==> src/rtl/memory_pkg.sv <==
// rtl/memory_pkg.sv - Shared funct3 codes, FSM states and access-size decode for the memory stage.
package memory_pkg;

    localparam logic [2:0] F3_B  = 3'b000;
    localparam logic [2:0] F3_H  = 3'b001;
    localparam logic [2:0] F3_W  = 3'b010;
    localparam logic [2:0] F3_BU = 3'b100;
    localparam logic [2:0] F3_HU = 3'b101;

    typedef enum logic [2:0] {
        S_IDLE,
        S_STORE,
        S_LOAD_ADDR,
        S_LOAD_DATA,
        S_RMW_ADDR,
        S_RMW_WRITE
    } state_t;

    typedef enum logic [1:0] {
        SZ_B,
        SZ_H,
        SZ_W
    } size_t;

    // Undefined encodings fall through to a full-word access.
    function automatic size_t f3_size(input logic [2:0] f3);
        size_t sz;
        case (f3)
            F3_B, F3_BU: sz = SZ_B;
            F3_H, F3_HU: sz = SZ_H;
            F3_W:        sz = SZ_W;
            default:     sz = SZ_W;
        endcase
        return sz;
    endfunction

    function automatic logic f3_signed(input logic [2:0] f3);
        return ~f3[2];
    endfunction

endpackage

==> src/rtl/memory_align.sv <==
// rtl/memory_align.sv - Combinational lane extract/extend for loads and lane merge for sub-word stores.
module mem_align
    import memory_pkg::*;
(
    input  logic [31:0] ld_word,
    input  logic [31:0] st_old,
    input  logic [31:0] st_wdata,
    input  logic [1:0]  addr_lo,
    input  logic [2:0]  funct3,
    output logic [31:0] ld_value,
    output logic [31:0] st_word
);

    function automatic logic [31:0] load_extract(input logic [31:0] word,
                                                 input logic [1:0]  lo,
                                                 input logic [2:0]  f3);
        logic [7:0]  b;
        logic [15:0] h;
        logic [31:0] v;
        b = word[{lo, 3'b000} +: 8];
        h = lo[1] ? word[31:16] : word[15:0];
        case (f3_size(f3))
            SZ_B:    v = f3_signed(f3) ? {{24{b[7]}}, b} : {24'd0, b};
            SZ_H:    v = f3_signed(f3) ? {{16{h[15]}}, h} : {16'd0, h};
            default: v = word;
        endcase
        return v;
    endfunction

    // Little-endian: byte lane n occupies bits [8n+7:8n].
    function automatic logic [31:0] store_merge(input logic [31:0] old,
                                                input logic [31:0] wdata,
                                                input logic [1:0]  lo,
                                                input logic [2:0]  f3);
        logic [31:0] v;
        v = old;
        case (f3_size(f3))
            SZ_B: v[{lo, 3'b000} +: 8] = wdata[7:0];
            SZ_H: begin
                if (lo[1]) v[31:16] = wdata[15:0];
                else       v[15:0]  = wdata[15:0];
            end
            default: v = wdata;
        endcase
        return v;
    endfunction

    assign ld_value = load_extract(ld_word, addr_lo, funct3);
    assign st_word  = store_merge(st_old, st_wdata, addr_lo, funct3);

endmodule

==> src/rtl/memory.sv <==
// rtl/memory.sv - Memory-access pipeline stage: word/half/byte loads, stores and sub-word RMW.
// Optional MEMORY_MISALIGN_TRAP_EN adds a misaligned flag and skips RAM access for unaligned H/W.
module memory
    import memory_pkg::*;
#(
    parameter int ADDR_W = 32,
    parameter int DATA_W = 32
) (
    input  logic              clk,
    input  logic              rst,
    input  logic              in_valid,
    input  logic [DATA_W-1:0] result,
    input  logic [DATA_W-1:0] rs2_value,
    input  logic [4:0]        rd,
    input  logic              MemRead,
    input  logic              MemWrite,
    input  logic              RegWrite,
    input  logic [2:0]        funct3,
    output logic [ADDR_W-1:0] ram_address,
    output logic [DATA_W-1:0] ram_data_in,
    output logic              ram_write_enable,
    input  logic [DATA_W-1:0] ram_data_out,
    output logic [DATA_W-1:0] data_out,
    output logic [4:0]        rd_out,
    output logic              reg_write_out,
    output logic              mem_done,
`ifdef MEMORY_MISALIGN_TRAP_EN
    output logic              misaligned,
`endif
    output logic              busy
);

    state_t            state_q, state_d;
    logic [ADDR_W-1:0] addr_q, addr_d;
    logic [DATA_W-1:0] wdata_q, wdata_d;
    logic [4:0]        rd_q, rd_d;
    logic              regw_q, regw_d;
    logic [2:0]        funct3_q, funct3_d;
    logic [DATA_W-1:0] data_out_q, data_out_d;
    logic [4:0]        rd_out_q, rd_out_d;
    logic              reg_write_out_q, reg_write_out_d;
    logic              mem_done_q, mem_done_d;
    logic              misaligned_q, misaligned_d;

    logic [DATA_W-1:0] ld_value, st_word;
    logic              trap_access;

    mem_align u_align (
        .ld_word  (ram_data_out),
        .st_old   (ram_data_out),
        .st_wdata (wdata_q),
        .addr_lo  (addr_q[1:0]),
        .funct3   (funct3_q),
        .ld_value (ld_value),
        .st_word  (st_word)
    );

`ifdef MEMORY_MISALIGN_TRAP_EN
    always_comb begin
        trap_access = 1'b0;
        if (MemRead || MemWrite) begin
            case (f3_size(funct3))
                SZ_W:    trap_access = (result[1:0] != 2'b00);
                SZ_H:    trap_access = result[0];
                default: trap_access = 1'b0;
            endcase
        end
    end
`else
    assign trap_access = 1'b0;
`endif

    always_comb begin
        state_d          = state_q;
        addr_d           = addr_q;
        wdata_d          = wdata_q;
        rd_d             = rd_q;
        regw_d           = regw_q;
        funct3_d         = funct3_q;
        data_out_d       = data_out_q;
        rd_out_d         = rd_out_q;
        reg_write_out_d  = reg_write_out_q;
        mem_done_d       = 1'b0;
        misaligned_d     = 1'b0;
        ram_write_enable = 1'b0;
        ram_data_in      = '0;

        case (state_q)
            S_IDLE: begin
                if (in_valid) begin
                    addr_d   = result[ADDR_W-1:0];
                    wdata_d  = rs2_value;
                    rd_d     = rd;
                    regw_d   = RegWrite;
                    funct3_d = funct3;
                    if (trap_access) begin
                        mem_done_d      = 1'b1;
                        misaligned_d    = 1'b1;
                        data_out_d      = '0;
                        rd_out_d        = rd;
                        reg_write_out_d = 1'b0;
                    end else if (MemRead) begin
                        state_d = S_LOAD_ADDR;
                    end else if (MemWrite) begin
                        state_d = (f3_size(funct3) == SZ_W) ? S_STORE : S_RMW_ADDR;
                    end else begin
                        mem_done_d      = 1'b1;
                        data_out_d      = result;
                        rd_out_d        = rd;
                        reg_write_out_d = RegWrite;
                    end
                end
            end
            S_STORE: begin
                ram_write_enable = 1'b1;
                ram_data_in      = wdata_q;
                state_d          = S_IDLE;
                mem_done_d       = 1'b1;
                data_out_d       = '0;
                rd_out_d         = rd_q;
                reg_write_out_d  = regw_q;
            end
            S_LOAD_ADDR: state_d = S_LOAD_DATA;
            S_LOAD_DATA: begin
                state_d         = S_IDLE;
                mem_done_d      = 1'b1;
                data_out_d      = ld_value;
                rd_out_d        = rd_q;
                reg_write_out_d = regw_q;
            end
            S_RMW_ADDR: state_d = S_RMW_WRITE;
            S_RMW_WRITE: begin
                ram_write_enable = 1'b1;
                ram_data_in      = st_word;
                state_d          = S_IDLE;
                mem_done_d       = 1'b1;
                data_out_d       = '0;
                rd_out_d         = rd_q;
                reg_write_out_d  = regw_q;
            end
            default: state_d = S_IDLE;
        endcase
    end

    always_ff @(posedge clk) begin
        if (rst) begin
            state_q         <= S_IDLE;
            addr_q          <= '0;
            wdata_q         <= '0;
            rd_q            <= '0;
            regw_q          <= 1'b0;
            funct3_q        <= '0;
            data_out_q      <= '0;
            rd_out_q        <= '0;
            reg_write_out_q <= 1'b0;
            mem_done_q      <= 1'b0;
            misaligned_q    <= 1'b0;
        end else begin
            state_q         <= state_d;
            addr_q          <= addr_d;
            wdata_q         <= wdata_d;
            rd_q            <= rd_d;
            regw_q          <= regw_d;
            funct3_q        <= funct3_d;
            data_out_q      <= data_out_d;
            rd_out_q        <= rd_out_d;
            reg_write_out_q <= reg_write_out_d;
            mem_done_q      <= mem_done_d;
            misaligned_q    <= misaligned_d;
        end
    end

    assign ram_address   = {addr_q[ADDR_W-1:2], 2'b00};
    assign data_out      = data_out_q;
    assign rd_out        = rd_out_q;
    assign reg_write_out = reg_write_out_q;
    assign mem_done      = mem_done_q;
    assign busy          = (state_q != S_IDLE);
`ifdef MEMORY_MISALIGN_TRAP_EN
    assign misaligned    = misaligned_q;
`else
    logic unused_misaligned;
    assign unused_misaligned = misaligned_q;
`endif

endmodule
==> config.mk <==
export PLATFORM = ihp-sg13g2
export DESIGN_NAME = memory
export DESIGN_NICKNAME = d
export VERILOG_FILES = /design/src/rtl/memory_pkg.sv /design/src/rtl/memory_align.sv /design/src/rtl/memory.sv
export SDC_FILE = /design/constraint.sdc
export NUM_CORES = 1
export LEC_CHECK = 0
export BUFFER_PORTS_ARGS = -buffer_cell sg13g2_buf_2
export CAP_MARGIN = 30
export CELL_PAD_IN_SITES_DETAIL_PLACEMENT = 0
export CELL_PAD_IN_SITES_GLOBAL_PLACEMENT = 2
export CORE_MARGIN = 22
export CORE_UTILIZATION = 34
export DETAILED_ROUTE_END_ITERATION = 6
export PLACE_DENSITY = 0.82
export SETUP_SLACK_MARGIN = 0.5
export SYNTH_ARGS = -nofsm -noshare
export SYNTH_HDL_FRONTEND = slang
export SYNTH_HIERARCHICAL = 1
export SYNTH_SLANG_ARGS = --single-unit
==> constraint.sdc <==
create_clock -name clk -period 1.2 [get_ports clk]
set_input_delay 0.06 -clock clk [delete_from_list [all_inputs] [get_ports clk]]
set_output_delay 0.06 -clock clk [all_outputs]
set_load 0.01 [all_outputs]
==> results of run 1 <==
-- stage by stage --
stage,hold slack [ns],cells,TNS (ns)
after floorplan,0.159,1064,0
after global placement,0.227,1308,-0.0891
after detailed placement,0.230,1308,-0.237
after CTS,0.00596,1555,-12.88
after global routing,0.0267,1586,-20.25
final,0.0530,1586,-13.44
-- worst reg2reg max path, delay by kind of cell, from the launching register on --
| kind | cells | stage delay (ns) |
|---|---|---|
| compound gates | 2 | 0.14 |
| simple gates | 4 | 0.42 |
| buf+inv | 6 | 0.46 |
| flops | 1 | 0.21 |
| mux | 1 | 0.14 |
-- layout by cell type, fill, tap and decap left out, types with 2 or more instances in the layout --
cell type | synthesis | routed
buf_4 | 19 | 9
nand2_1 | 256 | 60
a21oi_2 | 2 | 113
nand2_2 | 1 | 197
mux2_1 | 41 | 41
nand2b_1 | 40 | 39
nor4_2 | 0 | 2
nor3_2 | 3 | 15
nand3_1 | 7 | 7
dlygate4sd3_1 | 0 | 78
buf_2 | 22 | 222
nor3_1 | 14 | 2
buf_16 | 2 | 47
nor2b_1 | 13 | 11
tiehi | 1 | 115
nor2_2 | 2 | 4
dfrbpq_2 | 0 | 31
buf_8 | 13 | 103
dfrbpq_1 | 115 | 84
inv_1 | 4 | 14
tielo | 1 | 2
o21ai_1 | 43 | 43
or3_1 | 32 | 32
nor2_1 | 7 | 5
a21o_1 | 3 | 2
a21oi_1 | 146 | 35
nor2b_2 | 1 | 3
a22oi_1 | 84 | 84
and2_2 | 0 | 2
buf_1 | 65 | 171
nand2b_2 | 2 | 3
and2_1 | 5 | 3
-- flip-flops by register name, summed over array words and instances, names as in the netlist --
| signal | cells |
|---|---|
| addr_q | 32 |
| data_out | 32 |
| wdata_q | 32 |
| rd_out | 5 |
| rd_q | 5 |
| funct3_q | 3 |
| state_q | 3 |
| mem_done | 1 |
| reg_write_out | 1 |
| regw_q | 1 |
-- worst paths after layout --
check	start	end	slack, ns	depth (start not counted)
min	in_valid	state_q[2]$_SDFFE_PP0P_	0.05	4
min reg2reg	rd_q[4]$_SDFFE_PP0P_	rd_q[4]$_SDFFE_PP0P_	0.29	2
max reg2reg	addr_q[0]$_SDFFE_PP0P_	data_out[31]$_SDFFE_PP0P_	-0.32	13
max	addr_q[0]$_SDFFE_PP0P_	data_out[31]$_SDFFE_PP0P_	-0.32	13
-- cells by family after synthesis --
group	synth area share, %
and+or+nand+nor	23.4
buffers and inverters	10.0
muxes	5.44
DFF	41.2
other	0.106
AOI/OAI and AO/OA	19.8
-- repair_timing --
| action | CTS | global route |
|---|---|---|
| hold buffers | 78 | 0 |
| setup endpoints to repair | 218 | 218 |
| hold endpoints to repair | 101 | 0 |
| setup buffers | 107 | 31 |
| pin swaps | 53 | 124 |
| gates resized for setup | 216 | 235 |
-- power by group --
part	internal, uW	switching [uW]
Sequential	5580	160
Clock	3980	1660
Combinational	1840	1490
-- routing by layer --
| metal | wire [um] | global-route usage, % | share of wire (%) |
|---|---|---|---|
| Metal5 | 0 | 0 | 0 |
| Metal4 | 1760 | 0.435 | 3.8 |
| Metal3 | 20800 | 16.5 | 45 |
| Metal2 | 23700 | 23.6 | 51 |
-- cell type report --
| class | instances | area [um2] | area share, % |
|---|---|---|---|
| multi-input combinational | 707 | 8100 | 33.8 |
| sequential | 115 | 5690 | 23.7 |
| clock inverter | 13 | 70.8 | 0.295 |
| tie | 117 | 849 | 3.54 |
| timing repair buffer | 581 | 7720 | 32.2 |
| inverter | 4 | 41.7 | 0.174 |
| clock buffer | 49 | 1500 | 6.27 |
==> impl_metrics.yaml, run 1 <==
run_status:
  status: "complete, but fails checks"
  violations: "fanout limit, setup timing"
route:
  drtPass1Iterations: 4
  post_drt_wl_per_cell_um: 29.2
  vias: 8641
  final_antenna_net_count: 0
  drc: 0
  drt_iter0_drc: 412
  wl_mm: 46.3
  avgViaCountPerCell: 5.45
clock_network:
  h-tree-depth: 5
  clk_path_buf_depth: 3
  tritoncts: "built"
  cts.reportedPaths.clkPinSlew_ns: 0.03
  clk_latency_ns: 0.39
  cts_made_buffers: 49
  cts_sinks: 115
  clock-root-buffer: "buf_8"
worst_setup_path:
  crit_slowest_cell: "dfrbpq_2"
  end_kind: "flop"
  worst-endpoint-required_ns: 1.45
  worstPathArrival_ns: 1.77
  path_delay_family: "buffers and inverters"
  path_max_fanout: 5
  crit_chain: "or2_1 -> buf_1 -> buf_1 -> buf_1 -> buf_1 -> buf_1 -> mux2_1 -> nand2_2 -> buf_2 -> nand2_1 -> a22oi_1 -> or3_1 -> a21oi_1"
  max_stage_delay_ns: 0.21
  cpMostUsedCell: "buf_1"
  worst-path-buf-inv: 6
  cp-start-kind: "flop"
  path_class: "flop to flop"
synth:
  synth_commonest_cells: "nand2_1, a21oi_1, dfrbpq_1, a22oi_1, buf_1"
  yosys-top-cells-area: "dfrbpq_1, nand2_1, a21oi_1, a22oi_1, mux2_1"
  syn-instance-count: 949
  avgSynthCellArea_um2: 14.4
  synth_most_common_cell: "nand2_1"
  syn_area_um2: 13700
  ys_warn_count: 4
  yosysSeqAreaShare_pct: 41.2
  synth.distinct_cells: 32
  synth_ff_type: "dfrbpq_1"
  synth_top_area_share_pct: 41.2
  yosysTopAreaCell: "dfrbpq_1"
  synth_seq_cells: 115
pwr:
  total_power_uw: 14700
  leakagePower_uw: 1.20
  p_per_area_nw_per_um2: 614
  ir_worst_vdd_v: 0.0201
timing:
  max_freq_ghz: 0.659
  fin_crit_sh_pct: 126
  skew_ns: 0.0241
  slew_violations: 0
  finalSetupViolCount: 59
  fin_crit_ns: 1.52
  rsz0062_at_grt: "true"
  tightest_slew_ns: 0.248
  relSlewSlack_pct: 90.1
  setup_ws_ns: -0.318
  hold_violations: 0
  drv_fanout: 1
floorplan:
  die_width_um: 245
  well_tap_count: 0
  die_y_um: 245
  die-area_um2: 59800
  rows: 52
  design.portCount: 215
  start_util_pct: 34.7
  core_area_um2: 39300
final_layout:
  post-route-util_pct: 60.9
  fillCellCount: 2055
  drive_above_1_share_pct: 47.6
  nets: 1685
  diodes: 0
  syn_to_final_growth_pct: 75.4
  stdcell_area_um2: 24000
place:
  placed_area_um2: 17000
  post-place-ws_ns: -0.0601
  dp_hpwl_mm: 34.6
  port_buffers: 212
  gp_congestion: 0.543
grt:
  grt_pass1_wl_mm: 65.8
  gr-total-overflow: 0
  antenna_found_initial: 0
  track_usage_pct: 9.93
  grt_pass1_vias: 8972
  grt_max_degree: 17
run:
  drv_cap: 0
worst_hold_path:
  hold_path.class: "input port to flop"
Power figures use the tool's default switching activity.
==> run 2, diff against run 1 <==
Settings changed: CORE_ASPECT_RATIO set to 0.5, CTS_BUF_LIST set to sg13g2_buf_4.
==> run 2 against run 1 <==
The flow still finishes with violations (fanout limit, setup timing). Count of clock-buffer cells in the layout is the same. Maximum frequency up 1.2%. First-iteration DRC count rose by 19%. Clock skew is 0.0033 ns lower. Critical endpoint is now ram_data_in[28]. Utilization shrank 2.1 points. Sequential power barely moved. Combinational power hardly changed. Clock power down 52%. Setup slack gained 0.019 ns. Critical path depth shrank 4. Global-route usage decreased by 0.47 points.
==> impl_metrics.yaml, run 2 (synthesis results as in run 1) <==
grt:
  antenna_found_initial: 0
  grt_pass1_wl_mm: 65.3
  grt_pass1_vias: 8931
  grt_max_degree: 17
  track_usage_pct: 9.46
  gr-total-overflow: 0
timing:
  tightest_slew_ns: 0.253
  max_freq_ghz: 0.667
  skew_ns: 0.0208
  drv_fanout: 1
  slew_violations: 0
  hold_violations: 0
  fin_crit_ns: 1.50
  setup_ws_ns: -0.299
  setup_tns_ns: -12.08
  relSlewSlack_pct: 89.9
  finalSetupViolCount: 67
  rsz0062_at_grt: "true"
  fin_crit_sh_pct: 125
floorplan:
  well_tap_count: 0
  die-area_um2: 60800
  die_y_um: 186
  rows: 37
  start_util_pct: 34.5
  die_width_um: 328
  core_area_um2: 39600
  design.portCount: 215
place:
  port_buffers: 212
  dp_hpwl_mm: 34.1
  gp_congestion: 0.511
  placed_area_um2: 17100
worst_setup_path:
  crit_chain: "or2_1 -> buf_2 -> a21oi_2 -> buf_2 -> a22oi_1 -> nand2_1 -> nand2_1 -> a21oi_2 -> buf_2"
  path_max_fanout: 5
  worst_r2r_endpoint: "data_out[15]$_SDFFE_PP0P_"
  cp-startpoint: "addr_q[0]$_SDFFE_PP0P_"
  cpMostUsedCell: "buf_2"
  path_delay_family: "buffers and inverters"
  end_kind: "output pin"
  cp_num_cells: 9
  critPathCapture: "ram_data_in[28]"
  ff2ff_setup_slack_ns: -0.16
  worst-endpoint-required_ns: 1.14
  cp-start-kind: "flop"
  path_class: "flop to output pin"
  worstPathArrival_ns: 1.44
  crit_slowest_cell: "dfrbpq_2"
  rr_worst_depth: 10
  max_stage_delay_ns: 0.20
  worst-path-buf-inv: 3
  rr_startpoint: "addr_q[1]$_SDFFE_PP0P_"
worst_hold_path:
  hold_path.class: "input port to flop"
  worstHoldStart: "rst"
pwr:
  p_per_area_nw_per_um2: 508
  leakagePower_uw: 1.22
  p_clk_share_pct: 23.2
  intPower_uw: 8960
  swShare_pct: 24.3
  p_sw_uw: 2870
  ir_worst_vdd_v: 0.0132
  seq_power_share_pct: 48.4
  pwr-share-comb_pct: 28.4
route:
  vias: 8736
  drtPass1Iterations: 5
  post_drt_wl_per_cell_um: 28.7
  wl_mm: 45.7
  avgViaCountPerCell: 5.48
  drc: 0
  final_antenna_net_count: 0
  drt_iter0_drc: 491
clock_network:
  cts_made_buffers: 49
  cts.reportedPaths.clkPinSlew_ns: 0.05
  h-tree-depth: 5
  clk_path_buf_depth: 3
  clk_latency_ns: 0.41
  tritoncts: "built"
  clock-root-buffer: "buf_4"
  cts_sinks: 115
final_layout:
  drive_above_1_share_pct: 47.2
  fillCellCount: 2183
  final_cell_mix: "buf_2, nand2_2, buf_1, tiehi, a21oi_2"
  syn_to_final_growth_pct: 70.5
  stdcell_area_um2: 23300
  nets: 1692
  final_common_cell: "buf_2"
  diodes: 0
run:
  drv_cap: 0
run_status:
  status: "complete, but fails checks"
  violations: "fanout limit, setup timing"
[run 2: worst min-delay path by stage]
stage               cells after the start                  endpoint  slack (ns)
floorplan                               2   addr_q[10]$_SDFFE_PP0P_        0.16
global placement                        3  wdata_q[14]$_SDFFE_PP0P_        0.23
detailed placement                      3  wdata_q[13]$_SDFFE_PP0P_        0.23
CTS                                     3      rd_q[3]$_SDFFE_PP0P_        0.02
global route                            3      rd_q[1]$_SDFFE_PP0P_        0.02
finish                                  3  wdata_q[16]$_SDFFE_PP0P_        0.03
[run 2: worst register-to-register path, delay by kind of cell, from the launching register on]
kind | cells | stage delay (ns)
buffers and inverters | 3 | 0.27
AOI/OAI and AO/OA | 2 | 0.14
muxes | 2 | 0.29
and+or+nand+nor | 3 | 0.30
DFF | 1 | 0.22
[run 2: area by class of cell]
class,count,area [um2],area share [%]
timing repair buffer,588,7910,33.9
clock buffer,49,711,3.05
tie,117,849,3.64
inverter,4,41.7,0.179
clock inverter,13,70.8,0.304
sequential,115,5710,24.5
multi-input combinational,707,8020,34.4
[run 2: metal layers]
metal	track usage, %	part of all wire [%]	wire length [um]	up-vias
Metal4	0.0217	3.1	1440	18
Metal3	14.9	42	19100	231
Metal2	24.0	55	25000	3995
Metal1	-	-	-	4492
Metal5	0.0224	0.26	120	-
[run 2: timing repair]
action	CTS	global route
endpoints found under the hold margin	112	0
setup buffers	110	28
pin swaps	139	48
hold buffers	79	0
setup endpoints to repair	218	218
gates resized for setup	335	111
[run 2: power by group through the flow]
stage | clock network, uW | logic [uW] | registers [uW]
after floorplan | 0 | 1380 | 5700
final | 2740 | 3360 | 5720
after detailed placement | 0 | 2020 | 5740
after CTS | 2770 | 3080 | 5710
after global placement | 0 | 2000 | 5740
after global routing | 2990 | 3590 | 5740
[run 2: through the flow]
step	std cells	util, %	power [uW]	setup WS (ns)	hold WS, ns
global placement	1313	43.2	7740	-0.00983	0.230
detailed placement	1314	43.2	7770	-0.0546	0.233
global route	1593	58.9	12300	-0.408	0.0194
finish	1593	58.9	11800	-0.299	0.0332
CTS	1565	56.4	11600	-0.325	0.0180
floorplan	1064	-	7080	0.114	0.159
==> run 3, diff against run 2 <==
Settings changed: CTS_BUF_LIST sg13g2_buf_4 to sg13g2_buf_8.
==> run 3 against run 2 <==
The run still ends with fanout limit, setup timing unresolved. Via count shrank 3.4%. Utilization shrank 1.9 points. Routed wire length shrank 2.1%. Count of clock-buffer cells in the layout is the same. Sequential share of layout area grew 0.86 points. Clock power grew 66%. Total power grew 13%. Final area shrank 3.2%. Hold slack gained 0.015 ns. Clock skew shrank 0.011 ns. Critical path type unchanged.
==> impl_metrics.yaml, run 3 (synthesis results as in run 1) <==
run_status:
  status: "complete, but fails checks"
  violations: "fanout limit, setup timing"
clock_network:
  h-tree-depth: 5
  tritoncts: "built"
  clk_latency_ns: 0.31
  cts_sinks: 115
  cts_made_buffers: 49
  clk_path_buf_depth: 3
  cts.reportedPaths.clkPinSlew_ns: 0.03
  clock-root-buffer: "buf_8"
worst_setup_path:
  crit_slowest_cell: "dfrbpq_2"
  worstPathArrival_ns: 1.36
  cpMostUsedCell: "buf_2"
  path_max_fanout: 5
  worst-endpoint-required_ns: 1.14
  path_delay_family: "simple AND/OR/NAND/NOR gates"
  worst-path-buf-inv: 3
  path_class: "flop to output pin"
  rr_startpoint: "addr_q[1]$_SDFFE_PP0P_"
  cp-startpoint: "funct3_q[0]$_SDFFE_PP0P_"
  crit_chain: "nand2b_2 -> buf_8 -> nor3_2 -> buf_2 -> a22oi_1 -> nand2_1 -> nand2_2 -> a21oi_2 -> buf_2"
  max_stage_delay_ns: 0.19
  cp-start-kind: "flop"
  end_kind: "output pin"
timing:
  fin_crit_sh_pct: 118
  skew_ns: 0.00989
  slew_violations: 0
  hold_violations: 0
  fin_crit_ns: 1.42
  drv_fanout: 1
  setup_tns_ns: -8.67
  max_freq_ghz: 0.706
  relSlewSlack_pct: 89.7
  finalSetupViolCount: 64
  tightest_slew_ns: 0.258
  rsz0062_at_grt: "true"
  setup_ws_ns: -0.217
  holdWs_ns: 0.0481
floorplan:
  well_tap_count: 0
  design.portCount: 215
  start_util_pct: 34.5
  die-area_um2: 60800
  die_y_um: 186
  rows: 37
  core_area_um2: 39600
  die_width_um: 328
grt:
  grt_max_degree: 17
  track_usage_pct: 9.35
  gr-total-overflow: 0
  grt_pass1_vias: 8634
  antenna_found_initial: 0
  grt_pass1_wl_mm: 64.4
route:
  avgViaCountPerCell: 5.57
  wl_mm: 44.8
  vias: 8440
  post_drt_wl_per_cell_um: 29.5
  final_antenna_net_count: 0
  drtPass1Iterations: 5
  wl_metal2_mm: 24.5
  wl_metal3_mm: 19.0
  drt_iter0_drc: 473
  drc: 0
  routed-wl-metal4_mm: 1.28
final_layout:
  diodes: 0
  multi_input_area_um2: 7950
  nets: 1615
  syn_to_final_growth_pct: 65.2
  fillCellCount: 2196
  final_common_cell: "buf_2"
  drive_above_1_share_pct: 48.5
  seq_area_um2: 5720
  final_cell_mix: "buf_2, nand2_2, tiehi, a21oi_2, buf_1"
pwr:
  p_per_area_nw_per_um2: 594
  swShare_pct: 23.3
  leakagePower_uw: 1.26
  ir_worst_vdd_v: 0.00958
  pwr-share-comb_pct: 23.2
  p_sw_uw: 3130
  intPower_uw: 10300
  p_clk_share_pct: 33.9
  seq_power_share_pct: 42.9
place:
  dp_hpwl_mm: 34.1
  port_buffers: 212
  gp_congestion: 0.511
worst_hold_path:
  hold_path.class: "input port to flop"
  worstHoldStart: "rst"
run:
  drv_cap: 0
run 3: cell count changes in the layout (fill, tap and decap cells not counted), moves of 3 or more:
cell           before  now
dlygate4sd3_1      79   76
nand2_1            67   82
buf_2             220  253
dfrbpq_2           40   48
dfrbpq_1           75   67
nand2_2           190  175
buf_4              58    7
a21oi_1            38   41
buf_8              76   87
a21oi_2           110  107
buf_1             172  104
run 3: worst reg2reg max path, stage by stage (launching register included):
cell	delay, ns
dfrbpq_2	0.22
buf_2	0.10
mux2_1	0.18
mux2_1	0.15
nand3b_1	0.07
buf_8	0.09
nand3_1	0.15
a22oi_1	0.13
or3_1	0.10
a21oi_1	0.06
run 3: through the flow:
stage | total power, uW | area (um2) | utilization, % | std cells | setup slack [ns]
6_report | 13400 | 22600 | 57.0 | 1516 | -0.217
5_1_grt | 13900 | 22600 | 57.0 | 1516 | -0.292
4_1_cts | 13200 | 21900 | 55.4 | 1499 | -0.229
3_5_place_dp | 7770 | 17100 | 43.2 | 1314 | -0.0546
3_3_place_gp | 7740 | 17100 | 43.2 | 1313 | -0.00983
2_1_floorplan | 7080 | 15200 | - | 1064 | 0.114
run 3: layout make-up:
class                      count  area share (%)
clock buffer                  49            5.12
clock inverter                13           0.313
inverter                       4           0.185
multi-input combinational    707            35.2
sequential                   115            25.3
tie                          117            3.76
timing repair buffer         511            30.1
run 3: path summary, 6_finish.rpt:
| kind | to | slack, ns | cells after the start |
|---|---|---|---|
| min | addr_q[24]$_SDFFE_PP0P_ | 0.05 | 3 |
| max reg2reg | data_out[8]$_SDFFE_PP0P_ | -0.18 | 9 |
| min reg2reg | addr_q[20]$_SDFFE_PP0P_ | 0.29 | 2 |
| max | ram_data_in[12] | -0.22 | 9 |
run 3: repair_timing:
item	in CTS	in global routing
setup buffers	47	17
hold endpoints to repair	74	0
pin swaps	106	63
cloned	0	0
hold buffers	76	0
endpoints found under the setup margin	150	191
gates resized for setup	285	108
run 3: power groups by stage:
stage	clock, uW	sequential (uW)	combinational [uW]
6_report	4550	5750	3110
5_1_grt	4800	5770	3320
4_1_cts	4570	5720	2940
3_5_place_dp	0	5740	2020
3_3_place_gp	0	5740	2000
2_1_floorplan	0	5700	1380
run 3: metal layers:
metal / vias up / part of all wire [%] / global-route usage (%)
Metal1: 4344 / - / -
Metal2: 3876 / 55 / 23.8
Metal3: 220 / 42 / 14.7
Metal4: 0 / 2.9 / 0.00723
Metal5: - / 0 / 0
